==> src/rtl/y86_pkg.sv <==
// Shared Y86-64 encodings used by the hazard controller: instruction codes,
// one-hot status values, the "no register" ID and the ret FSM state type.
package y86_pkg;

    localparam logic [3:0] I_HALT   = 4'h0;
    localparam logic [3:0] I_IRMOVQ = 4'h3;
    localparam logic [3:0] I_MRMOVQ = 4'h5;
    localparam logic [3:0] I_OPQ    = 4'h6;
    localparam logic [3:0] I_JXX    = 4'h7;
    localparam logic [3:0] I_RET    = 4'h9;
    localparam logic [3:0] I_POPQ   = 4'hB;

    localparam logic [3:0] S_AOK = 4'b1000;
    localparam logic [3:0] S_HLT = 4'b0100;
    localparam logic [3:0] S_ADR = 4'b0010;
    localparam logic [3:0] S_INS = 4'b0001;

    localparam logic [3:0] RNONE = 4'hF;

    typedef enum logic {
        IDLE,
        RET_WAIT
    } ret_state_t;

endpackage

==> src/rtl/sat_counter.sv <==
// Event counter that saturates at all-ones and can be frozen by hold.
module sat_counter #(
    parameter int unsigned W = 16
) (
    input  logic         clk,
    input  logic         rst_n,
    input  logic         inc,
    input  logic         hold,
    output logic [W-1:0] count
);

    always_ff @(posedge clk or negedge rst_n) begin
        if (!rst_n) begin
            count <= '0;
        end else if (!hold && inc && (count != '1)) begin
            count <= count + W'(1);
        end
    end

endmodule

==> src/rtl/pipeline_hazard_ctrl.sv <==
// Y86 pipeline hazard controller: load-use, mispredict and ret handling,
// data-memory freeze with busy timeout, halt latch and saturating event counters.
module pipeline_hazard_ctrl
    import y86_pkg::*;
#(
    parameter int unsigned RET_BUBBLES = 3,
    parameter int unsigned MEM_TIMEOUT = 255,
    parameter int unsigned CNT_W       = 16,
    parameter logic [3:0]  RNONE       = y86_pkg::RNONE
) (
    input  logic             clk,
    input  logic             rst_n,
    input  logic [3:0]       D_icode,
    input  logic [3:0]       d_srcA,
    input  logic [3:0]       d_srcB,
    input  logic [3:0]       E_icode,
    input  logic [3:0]       E_dstM,
    input  logic             e_Cnd,
    input  logic [3:0]       M_icode,
    input  logic [3:0]       m_stat,
    input  logic             m_busy,
    input  logic [3:0]       W_stat,
    output logic             F_stall,
    output logic             D_stall,
    output logic             D_bubble,
    output logic             E_stall,
    output logic             E_bubble,
    output logic             M_stall,
    output logic             M_bubble,
    output logic             W_stall,
    output logic             setcc,
    output logic             halted,
    output logic             mem_timeout,
    output logic [CNT_W-1:0] load_use_cnt,
    output logic [CNT_W-1:0] mispredict_cnt,
    output logic [CNT_W-1:0] ret_cnt
);

    localparam logic [2:0]  RET_LOAD    = 3'(RET_BUBBLES - 1);
    localparam logic [15:0] TIMEOUT_LIM = 16'(MEM_TIMEOUT);

    logic       load_use;
    logic       mispredict;
    logic       ret_hit;
    logic       ret_active;
    logic       ret_start;
    logic       freeze;
    logic       unused_m_icode;

    ret_state_t state, state_nxt;
    logic [2:0] rcnt, rcnt_nxt;
    logic [15:0] busy_cnt;
    logic [15:0] busy_inc;

    // Memory-stage icode is not needed for any hazard decision here.
    assign unused_m_icode = ^M_icode;

    assign freeze     = m_busy;
    assign load_use   = ((E_icode == I_MRMOVQ) || (E_icode == I_POPQ)) &&
                        (E_dstM != RNONE) &&
                        ((E_dstM == d_srcA) || (E_dstM == d_srcB));
    assign mispredict = (E_icode == I_JXX) && !e_Cnd;
    assign ret_hit    = (D_icode == I_RET) && !load_use && !mispredict;

    always_comb begin
        state_nxt  = state;
        rcnt_nxt   = rcnt;
        ret_active = 1'b0;
        ret_start  = 1'b0;
        case (state)
            IDLE: begin
                if (ret_hit) begin
                    ret_active = 1'b1;
                    ret_start  = 1'b1;
                    // A single-bubble ret is fully covered by this cycle.
                    if (RET_BUBBLES > 1) begin
                        state_nxt = RET_WAIT;
                        rcnt_nxt  = RET_LOAD;
                    end
                end
            end
            RET_WAIT: begin
                ret_active = 1'b1;
                if (rcnt == 3'd1) begin
                    state_nxt = IDLE;
                    rcnt_nxt  = '0;
                end else begin
                    rcnt_nxt = rcnt - 3'd1;
                end
            end
        endcase
    end

    always_ff @(posedge clk or negedge rst_n) begin
        if (!rst_n) begin
            state <= IDLE;
            rcnt  <= '0;
        end else if (!freeze) begin
            state <= state_nxt;
            rcnt  <= rcnt_nxt;
        end
    end

    assign busy_inc = busy_cnt + 16'd1;

    always_ff @(posedge clk or negedge rst_n) begin
        if (!rst_n) begin
            busy_cnt    <= '0;
            mem_timeout <= 1'b0;
        end else if (m_busy) begin
            if (busy_cnt != '1) begin
                busy_cnt <= busy_inc;
            end
            if (busy_inc == TIMEOUT_LIM) begin
                mem_timeout <= 1'b1;
            end
        end else begin
            busy_cnt <= '0;
        end
    end

    always_ff @(posedge clk or negedge rst_n) begin
        if (!rst_n) begin
            halted <= 1'b0;
        end else if (W_stat != S_AOK) begin
            halted <= 1'b1;
        end
    end

    always_comb begin
        F_stall  = 1'b0;
        D_stall  = 1'b0;
        D_bubble = 1'b0;
        E_stall  = 1'b0;
        E_bubble = 1'b0;
        M_stall  = 1'b0;
        M_bubble = 1'b0;
        W_stall  = 1'b0;
        if (rst_n) begin
            if (freeze) begin
                F_stall = 1'b1;
                D_stall = 1'b1;
                E_stall = 1'b1;
                M_stall = 1'b1;
            end else begin
                F_stall  = load_use || ret_active;
                D_stall  = load_use;
                D_bubble = mispredict || (ret_active && !load_use);
                E_bubble = mispredict || load_use;
            end
            M_bubble = (m_stat != S_AOK) || (W_stat != S_AOK);
            // A halted pipeline stays parked regardless of freeze.
            if (halted) begin
                F_stall = 1'b1;
                W_stall = 1'b1;
            end
        end
    end

    assign setcc = (E_icode == I_OPQ) && (m_stat == S_AOK) &&
                   (W_stat == S_AOK) && !halted;

    sat_counter #(.W(CNT_W)) u_load_use_cnt (
        .clk   (clk),
        .rst_n (rst_n),
        .inc   (load_use),
        .hold  (freeze),
        .count (load_use_cnt)
    );

    sat_counter #(.W(CNT_W)) u_mispredict_cnt (
        .clk   (clk),
        .rst_n (rst_n),
        .inc   (mispredict),
        .hold  (freeze),
        .count (mispredict_cnt)
    );

    sat_counter #(.W(CNT_W)) u_ret_cnt (
        .clk   (clk),
        .rst_n (rst_n),
        .inc   (ret_start),
        .hold  (freeze),
        .count (ret_cnt)
    );

endmodule
==> config.mk <==
export PLATFORM = asap7
export DESIGN_NAME = pipeline_hazard_ctrl
export DESIGN_NICKNAME = d
export VERILOG_FILES = /design/src/rtl/y86_pkg.sv /design/src/rtl/sat_counter.sv /design/src/rtl/pipeline_hazard_ctrl.sv
export SDC_FILE = /design/constraint.sdc
export NUM_CORES = 1
export LEC_CHECK = 0
export ABC_AREA = 1
export BUFFER_PORTS_ARGS = -buffer_cell BUFx2_ASAP7_75t_R
export CORE_MARGIN = 0.5
export CORE_UTILIZATION = 30
export CORNER = WC
export DETAILED_ROUTE_END_ITERATION = 7
export GPL_ROUTABILITY_DRIVEN = 0
export PLACE_DENSITY = 0.6
export SETUP_SLACK_MARGIN = 10.0
export SLEW_MARGIN = 5
export SYNTH_ARGS = -nofsm -noshare
export SYNTH_HDL_FRONTEND = slang
export SYNTH_HIERARCHICAL = 1
export SYNTH_MINIMUM_KEEP_SIZE = 0
export SYNTH_SLANG_ARGS = --single-unit
==> constraint.sdc <==
# times in ps, capacitances in fF
create_clock -name clk -period 420 [get_ports clk]
set_input_delay 0 -clock clk [delete_from_list [all_inputs] [get_ports clk]]
set_output_delay 0 -clock clk [all_outputs]
set_load 3 [all_outputs]
Word-level counts from Yosys, hierarchy flattened:

Index checks and enable logic that the tools add are counted.

* register bits: 70
* bits in latches: 0
* RAM bits: 0
* ROM bits: 0
* bits of input ports: 36
* output and inout port bits: 59
* logic and storage cells: 87
* memories kept: 0

* add/sub/neg operators: 5
* $mul: 0
* divide/modulo/power cells: 0
* magnitude comparators: 0
* equality and inequality tests: 20
* shifts and indexed selects: 0
* mux-type cells: 24
* bitwise gates (word level): 2
* reduce and logical (&&, ||, !) cells: 28

Operators by type and width (count)
* $add A16 B1 Y16 const B: 4
* $ne A16 B16 Y1 const B: 4
* $mux W16: 2
* $mux W1: 17
* $eq A16 B8 Y1 const B: 1
* $eq A4 B4 Y1 const B: 4
* $logic_and A1 B1 Y1: 15
* $eq A4 B3 Y1 const B: 3
* $ne A4 B4 Y1 const B: 3
* $eq A4 B4 Y1: 2
* $logic_or A1 B1 Y1: 6
* $mux W3: 2
* $pmux W3 S2: 1
* $logic_not A1 Y1: 5
* $pmux W1 S2: 2
* $reduce_and A2 Y1: 2
* $eq A3 B1 Y1 const B: 1
* $sub A3 B1 Y3 const B: 1
* $ne A2 B1 Y1 const B: 1
* $ne A2 B2 Y1 const B: 1
* $not A1 Y1: 2

Depth between registers and ports, before layout:

Gate-level depths: netlist of run 1.

* depth after elaboration: 13
* depth in mapped cells: 13
* gate-level depth less buffers: 12

Modules after synthesis:

The synthesis of run 1 kept the hierarchy.

By module, submodules not included
* sat_counter: instances 3, cells each 133, area an instance 17.190 µm²
* pipeline_hazard_ctrl: instances 1, cells each 205, area an instance 26.084 µm²

Worst setup path before layout of run 1:

OpenSTA, ideal clock, no wires.

* path kind: register -> register
* start point: register busy_cnt[0]
* end point: register busy_cnt[3]
* library setup time: 37.7 ps
* data arrival time: 417.3 ps
* path slack: -34.9 ps
* stages on the path, launching flop included: 9
* clock period less this slack: 454.9 ps
* cells stage by stage: DFFASRHQNx1 -> NOR2x2 -> NAND3x2 -> NOR3x2 -> NAND3x2 -> NOR2x2 -> BUFx6f -> OR3x1 -> AOI21x1

* longest elaborated chain between the ends: 3
* elaborated cells between the ends (all ways): 5
* those cells by class: add/sub: 1; eq/ne: 2; mux: 2

Ends and longest elaborated chain
* start, declared: line pipeline_hazard_ctrl.sv:52 `logic [15:0] busy_cnt;`
* start signal, assigned: line pipeline_hazard_ctrl.sv:112 `busy_cnt <= busy_inc;`
* $add A16 B1 Y16: line pipeline_hazard_ctrl.sv:104 `assign busy_inc = busy_cnt + 16'd1;`
* $mux W16: line pipeline_hazard_ctrl.sv:111 `if (busy_cnt != '1) begin`
* $mux W16: line pipeline_hazard_ctrl.sv:110 `end else if (m_busy) begin`

Parallel ways exist; a longest one is shown, timed or not. The select of a mux whose other input is x is not followed.
A chain may end at the register's enable or synchronous reset.

Final worst setup path of run 1:

* start point: register busy_cnt[1]
* end point: register busy_cnt[3]

The elaborated chain is that of the path after synthesis.

==> results of run 1 <==
[logic make-up (layout without fill, tap and decap cells)]
family	after synthesis	in the layout
AOI/OAI and AO/OA	105	105
DFF	70	70
and+or+nand+nor	272	272
other	4	70
xor gates and xnor gates	34	34
buffers and inverters	119	293
[cell type report]
type,instances,area (um2)
fillers,1335,158
multi-input cells,411,44.7
flip-flops and latches,70,26.5
repair buffers,168,12.6
inverters,109,4.86
well taps,118,3.44
tie cells,70,3.06
clock buffers,12,1.50
clock inverters,4,0.321
[registers in the layout, indices dropped and copies added, names as in the netlist]
register and flops:
u_load_use_cnt/count 16, u_mispredict_cnt/count 16, state 1, u_ret_cnt/count 16, halted 1, rcnt 3
busy_cnt 16, mem_timeout 1
[worst register-to-register path, stage by stage, from the launching register on]
cell         delay, ps
DFFASRHQNx1        108
NOR2x2              32
NAND3x2             37
NOR3x2              43
NAND3x2             41
NOR2x2              39
OR3x1               53
AOI21x1             18
[synthesized netlist by cell type, types with 2 or more instances]
| cell | instances |
|---|---|
| DFFASRHQNx1 | 70 |
| AOI21x1 | 37 |
| NOR2x1 | 82 |
| AND3x1 | 8 |
| NAND3x2 | 2 |
| NAND3x1 | 12 |
| BUFx2 | 4 |
| AND2x2 | 31 |
| BUFx12f | 3 |
| TIEHIx1 | 4 |
| NAND2x2 | 9 |
| AO21x1 | 13 |
| OAI21x1 | 52 |
| NOR2x2 | 11 |
| OA21x2 | 2 |
| NAND2x1 | 89 |
| OR3x1 | 5 |
| NOR3x1 | 10 |
| OR4x2 | 4 |
| XOR2x2 | 33 |
| INVx2 | 5 |
| INVx1 | 104 |
| OR2x2 | 3 |
| AND4x1 | 4 |
[worst max-delay path by stage]
stage	cells past startpoint	to	slack, ps	startpoint
detailed placement	12	u_ret_cnt/count[2]	0.9	E_dstM[2]
global route	9	mem_timeout	3	busy_cnt[1]
CTS	7	u_mispredict_cnt/count[10]	10	u_mispredict_cnt/count[0]
finish	7	busy_cnt[3]	20	busy_cnt[1]
floorplan	8	busy_cnt[3]	-35	busy_cnt[0]
global placement	12	u_ret_cnt/count[2]	4	E_dstM[2]
[repair_timing]
| action | 4_1_cts | 5_1_grt |
|---|---|---|
| hold buffers | 7 | 1 |
| hold endpoints to repair | 29 | 1 |
| setup buffers | 3 | 18 |
| pin swaps | 1 | 4 |
| resized for setup | 1 | 5 |
| setup endpoints to repair | 2 | 21 |
[routing by layer]
layer / up-vias / part of all wire, % / GRT usage [%] / routed length, um
M7: - / 0 / 0 / 0
M6: 0 / 0 / 0 / 0
M5: 0 / 3.0 / 2.24 / 46
M4: 61 / 6.4 / 1.64 / 97
M3: 211 / 48 / 12.7 / 727
M2: 3030 / 42 / 16.0 / 641
M1: 2252 / - / - / -
[through the flow]
step	TNS (ps)	hold slack (ps)
after floorplan	-169	-28.2
final	0	7.62
after global placement	0	19.8
after CTS	0	0.569
after detailed placement	0	20.9
after global routing	0	5.78
[power groups by stage]
stage          sequential (mW)  combinational, mW  clock (mW)
2_1_floorplan            0.196              0.176           0
3_3_place_gp             0.190              0.245           0
3_5_place_dp             0.190              0.246           0
4_1_cts                  0.187              0.248       0.118
5_1_grt                  0.187              0.274       0.123
6_report                 0.185              0.260       0.115
==> key figures, run 1 <==
Logic synthesis
  • Post-synth top area cell: DFFASRHQNx1
  • Synth Register Bits: 70
  • Adder-Cell Fraction of Synth Area: 0%
  • Syn_area_per_cell: 0.129 um2
  • Complex-gate fraction of the synthesized area: 15.2%
  • Sequential share of the synthesized area: 34.2%
  • Share of flip-flops with an asynchronous set or reset: 100%
  • Largest family of logic cells by synthesized area: simple AND/OR/NAND/NOR gates
  • Mapped Cells: 604
  • Xor and xnor area share after synthesis: 7.02%
  • Top_reg_cell synth: DFFASRHQNx1
  • Ys Warns: 35
  • Post-synthesis cell type count: 31
  • Top cells by area, synth: DFFASRHQNx1 34%, NAND2x1 10%, NOR2x1 9.2%
  • Post-Syn Area: 77.7 um2
  • Simple-Gate Fraction of Synth Area: 35.3%
  • Top-area cell type share of the netlist area: 34.2%

STA
  • Clock Skews: 7.78 ps
  • Final Slew Violations: 0
  • Worst slew pin tran: 156 ps
  • Hold Fails Final Rpt: 0
  • Unrepaired setup endpoints after global routing: true
  • Final setup viols: 0
  • Min Clock Period, post-route: 400 ps
  • Maximum clock rate: 2500 MHz
  • Final Cycle Share: 95.2%
  • Worst setup margin: 20.1 ps
  • Slew HR: 51.3%

Worst setup path
  • Worst reg2reg path endpoint: busy_cnt[3]
  • Worst r2r src: busy_cnt[1]
  • Critical-path cell list: NOR2x2 -> NAND3x2 -> NOR3x2 -> NAND3x2 -> NOR2x2 -> OR3x1 -> AOI21x1
  • R2R depth: 7
  • Family with the most delay on the worst path: simple AND/OR/NAND/NOR gates
  • Worst Path Buf+Inv: 0
  • CP peak stage delay: 108 ps
  • Worst path slowest cell: DFFASRHQNx1
  • Crit Path Max Fanout: 8
  • Reg-to-reg slack, setup: 20 ps
  • Startpoint type of the worst setup path: register
  • Worst setup path class: register to register
  • Crit path required time: 484 ps
  • CP arrival: 464 ps
  • Critical Path Sink Type: register

Global routing
  • Grt total ovfl: 0
  • Gr usage total: 6.64%
  • Vias in the first global route: 5160
  • Pin count of the biggest net entering global routing: 51
  • Global-route wire length before repair: 2.47 mm

Power
  • Sw Ratio: 42.1%
  • Internal: 0.323 mW
  • Sw Pwr: 0.236 mW
  • Cell Pwr Density: 5770 nW/um2
  • P_leak: 1030 nW
  • Clock Power Share: 20.5%
  • Flop pwr share: 33.0%
  • Comb power frac: 46.4%
  • PnR Total Power: 0.560 mW
  • Peak supply drop: 2.16 mV

Place
  • Dpl cell area: 92.9 um2
  • Place WS: 0.931 ps
  • Cell count after placement: 917
  • DP HPWL: 1.21 mm
  • Port Buffers: 90

Floorplanning
  • Chip width: 17.1 um
  • DIE AREA: 292 um2
  • I/O Pins: 95
  • Starting Density: 30.4%
  • Site Rows: 59
  • Core outline area: 255 um2
  • Die Span Y: 17.1 um

Final layout
  • Util after Layout: 38.0%
  • Ant diodes: 0
  • Commonest non-fill, non-tap cell in the layout: BUFx2
  • Fin nets: 875
  • Layout overhead on the synthesized area: 24.9%
  • Commonest non-fill, non-tap cells in the layout: 159 x BUFx2, 103 x INVx1, 89 x NAND2x1
  • Fin cells: 962
  • Layout cell share with drive strength beyond 1: 34.2%
  • Final instance area: 97.0 um2

Detailed routing
  • Drt wl/cell: 1.57 um
  • Routed wire length: 1.51 mm
  • Iter 0 DRT Violations: 51
  • Vias: 5554
  • Routed Antenna Nets: 0
  • Vias per cell: 5.77
  • DRT Pass-1 Iters: 2
  • DRC violations left: 0

Clock network
  • CTS sink cnt: 70
  • Worst-Skew Late Latency: 95 ps
  • Clk slew on worst S/H paths: 37 ps
  • Clock root buffer: BUFx4
  • CTS Buffer Depth: 2
  • Total CTS buffers: 9
  • H-tree depth: 3
  • CTS tree: built

Job
  • Max-Cap Viols: 0

Hold path
  • Hold/Removal Path Class: primary input to register
  • Hold endpoint: halted
  • Hold path startpoint: W_stat[1]
  • Hold path cells: 5

Outcome
  • Status: finished clean
Note: power is estimated with default switching activity, not from simulation.
==> run 2, diff against run 1 <==
- ABC_AREA: 1 -> 0
- PLACE_DENSITY: 0.6 -> 0.61
==> run 2 against run 1 <==
Against the previous run: sequential share of layout area is 5.8 points higher; first-iteration DRC count grew 88%; critical endpoint is now busy_cnt[2]; power is 27% lower; wire length decreased by 20%; the flow now finishes with violations (negative setup slack); cell count shrank 20%; clock skew decreased by 0.11 ps; critical path depth decreased by 2; hold slack worse by 1.2 ps; largest cell class unchanged.
==> key figures, run 2 <==
Final layout
  • Commonest non-fill, non-tap cell in the layout: BUFx2
  • Layout overhead on the synthesized area: 33.5%
  • Fin nets: 700
  • Layout cell share with drive strength beyond 1: 45.4%
  • Ant diodes: 0
  • Commonest non-fill, non-tap cells in the layout: 177 x BUFx2, 78 x INVx1, 70 x DFFASRHQNx1, 70 x TIEHIx1, 30 x XNOR2x2

Clock network
  • CTS sink cnt: 70
  • H-tree depth: 3
  • Clk slew on worst S/H paths: 35 ps
  • CTS Buffer Depth: 2
  • Clock root buffer: BUFx4
  • CTS tree: built
  • Total CTS buffers: 9
  • Worst-Skew Late Latency: 94 ps

Logic synthesis
  • Xor and xnor area share after synthesis: 14.4%
  • Top cells by area, synth: DFFASRHQNx1 44%, XNOR2x2 8.0%, INVx1 5.8%
  • Simple-Gate Fraction of Synth Area: 24.0%
  • Share of flip-flops with an asynchronous set or reset: 100%
  • Ys Warns: 35
  • Most frequent cell after synthesis: INVx1
  • Syn_area_per_cell: 0.144 um2
  • Complex-gate fraction of the synthesized area: 8.84%
  • Top_reg_cell synth: DFFASRHQNx1
  • Top-area cell type share of the netlist area: 44.3%
  • Post-synth top area cell: DFFASRHQNx1
  • Mapped Cells: 415
  • Adder-Cell Fraction of Synth Area: 0%
  • Sequential share of the synthesized area: 44.3%
  • Largest family of logic cells by synthesized area: simple AND/OR/NAND/NOR gates
  • Post-synthesis cell type count: 31
  • Synth Register Bits: 70
  • Most frequent cells after synthesis: 79 x INVx1, 70 x DFFASRHQNx1, 30 x XNOR2x2
  • Post-Syn Area: 59.9 um2

Job
  • Max-Cap Viols: 0

STA
  • Worst setup margin: -10.4 ps
  • Final Cycle Share: 102%
  • Worst slew pin tran: 246 ps
  • Clock Skews: 7.67 ps
  • Maximum clock rate: 2320 MHz
  • Final Slew Violations: 0
  • Slew HR: 23.2%
  • Final setup viols: 3
  • Unrepaired setup endpoints after global routing: true
  • Hold Fails Final Rpt: 0
  • Min Clock Period, post-route: 430 ps
  • Hold_ws: 6.44 ps

Worst setup path
  • Worst Setup SP: busy_cnt[5]
  • Crit path required time: 484 ps
  • Crit Path Max Fanout: 9
  • Worst reg2reg path endpoint: busy_cnt[2]
  • Worst setup path class: register to register
  • R2R depth: 5
  • CP arrival: 495 ps
  • Critical Path Sink Type: register
  • Reg-to-reg slack, setup: -10 ps
  • Startpoint type of the worst setup path: register
  • Worst r2r src: busy_cnt[5]

Outcome
  • Violated checks: negative setup slack
  • Status: finished with violations

Power
  • P_leak: 918 nW
  • PnR Total Power: 0.411 mW
  • Cell Pwr Density: 5140 nW/um2
  • Peak supply drop: 1.67 mV

Detailed routing
  • Drt wl/cell: 1.57 um
  • Routed wire length: 1.22 mm
  • Routed Antenna Nets: 0
  • DRT Pass-1 Iters: 4
  • DRC violations left: 0
  • Iter 0 DRT Violations: 96
  • Vias: 4575
  • Vias per cell: 5.92

Floorplanning
  • Die Span Y: 15.1 um
  • I/O Pins: 95
  • DIE AREA: 229 um2
  • Site Rows: 52
  • Core outline area: 197 um2
  • Starting Density: 30.4%
  • Chip width: 15.1 um

Global routing
  • Grt total ovfl: 0
  • Gr usage total: 6.74%
  • Pin count of the biggest net entering global routing: 37
  • Vias in the first global route: 4542
  • Global-route wire length before repair: 2.00 mm

Hold path
  • Hold path startpoint: W_stat[0]
  • Hold path cells: 4
  • Hold endpoint: halted
  • Hold/Removal Path Class: primary input to register

Place
  • DP HPWL: 933 um
  • Port Buffers: 90
[run 2: changes by cell type in the layout (fill, tap and decap cells not counted), moves of 22 or more]
cell	delta
XNOR2x2	+29
OR3x1	+22
AOI21x1	-27
OAI21x1	-43
NOR2x1	-61
NAND2x1	-84
INVx1	-25
[run 2: worst max-delay path: stages, from the launching register on]
cell and delay (ps):
DFFASRHQNx1 99, OR4x1 69, OR4x2 95, OA211x2 65, XNOR2x2 46, AND2x2 28
[run 2: how the worst max path moves through the flow]
stage                                           to  slack [ps]  cells past startpoint
after floorplan                       busy_cnt[14]         -16                      6
after global placement    u_load_use_cnt/count[14]         -32                      9
after detailed placement       u_ret_cnt/count[14]         -37                      9
after CTS                             busy_cnt[11]         -13                      6
after global routing                  busy_cnt[11]         -18                      6
final                                  busy_cnt[2]         -10                      5
[run 2: layout make-up]
type / instances / area, um2
flip-flops and latches: 70 / 26.5
fillers: 997 / 117
clock inverters: 4 / 0.321
clock buffers: 12 / 1.50
tie cells: 70 / 3.06
inverters: 80 / 3.53
well taps: 104 / 3.03
multi-input cells: 249 / 28.4
repair buffers: 184 / 13.6
[run 2: timing repair]
action / CTS / global route
pin swaps: 11 / 6
endpoints found under the setup margin: 16 / 18
gates resized for setup: 3 / 3
cloned: 0 / 0
endpoints found under the hold margin: 38 / 0
hold buffers: 7 / 0
setup buffers: 1 / 5
[run 2: routing by layer]
metal / GRT usage (%) / routed length [um] / vias to the layer above
M1: - / - / 1784
M4: 1.70 / 66 / 65
M6: 0 / 0 / 0
M5: 2.61 / 50 / 0
M3: 13.9 / 612 / 221
M2: 14.6 / 485 / 2505
M7: 0 / 0 / -
[run 2: cell families (layout without fill, tap and decap cells)]
group	Yosys count	in the layout
and+or+nand+nor	149	149
buffers and inverters	92	280
DFF	70	70
xor gates and xnor gates	53	53
AOI/OAI and AO/OA	47	47
other	4	70
[run 2: stage by stage]
step                setup WS [ps]  utilization [%]  area, um2  setup TNS (ps)  std cells
global placement            -32.4             39.1       77.1            -417        744
detailed placement          -36.7             39.1       77.1            -494        744
global route                -18.0             40.6       80.0           -56.5        773
finish                      -10.4             40.6       80.0           -19.4        773
CTS                         -13.2             40.4       79.6           -24.7        768
floorplan                   -16.4                -       62.9           -56.4        481
[run 2: report_power, final]
part / internal (mW) / switching, mW
Clock: 0.0555 / 0.0574
Sequential: 0.143 / 0.00961
Combinational: 0.0687 / 0.0765
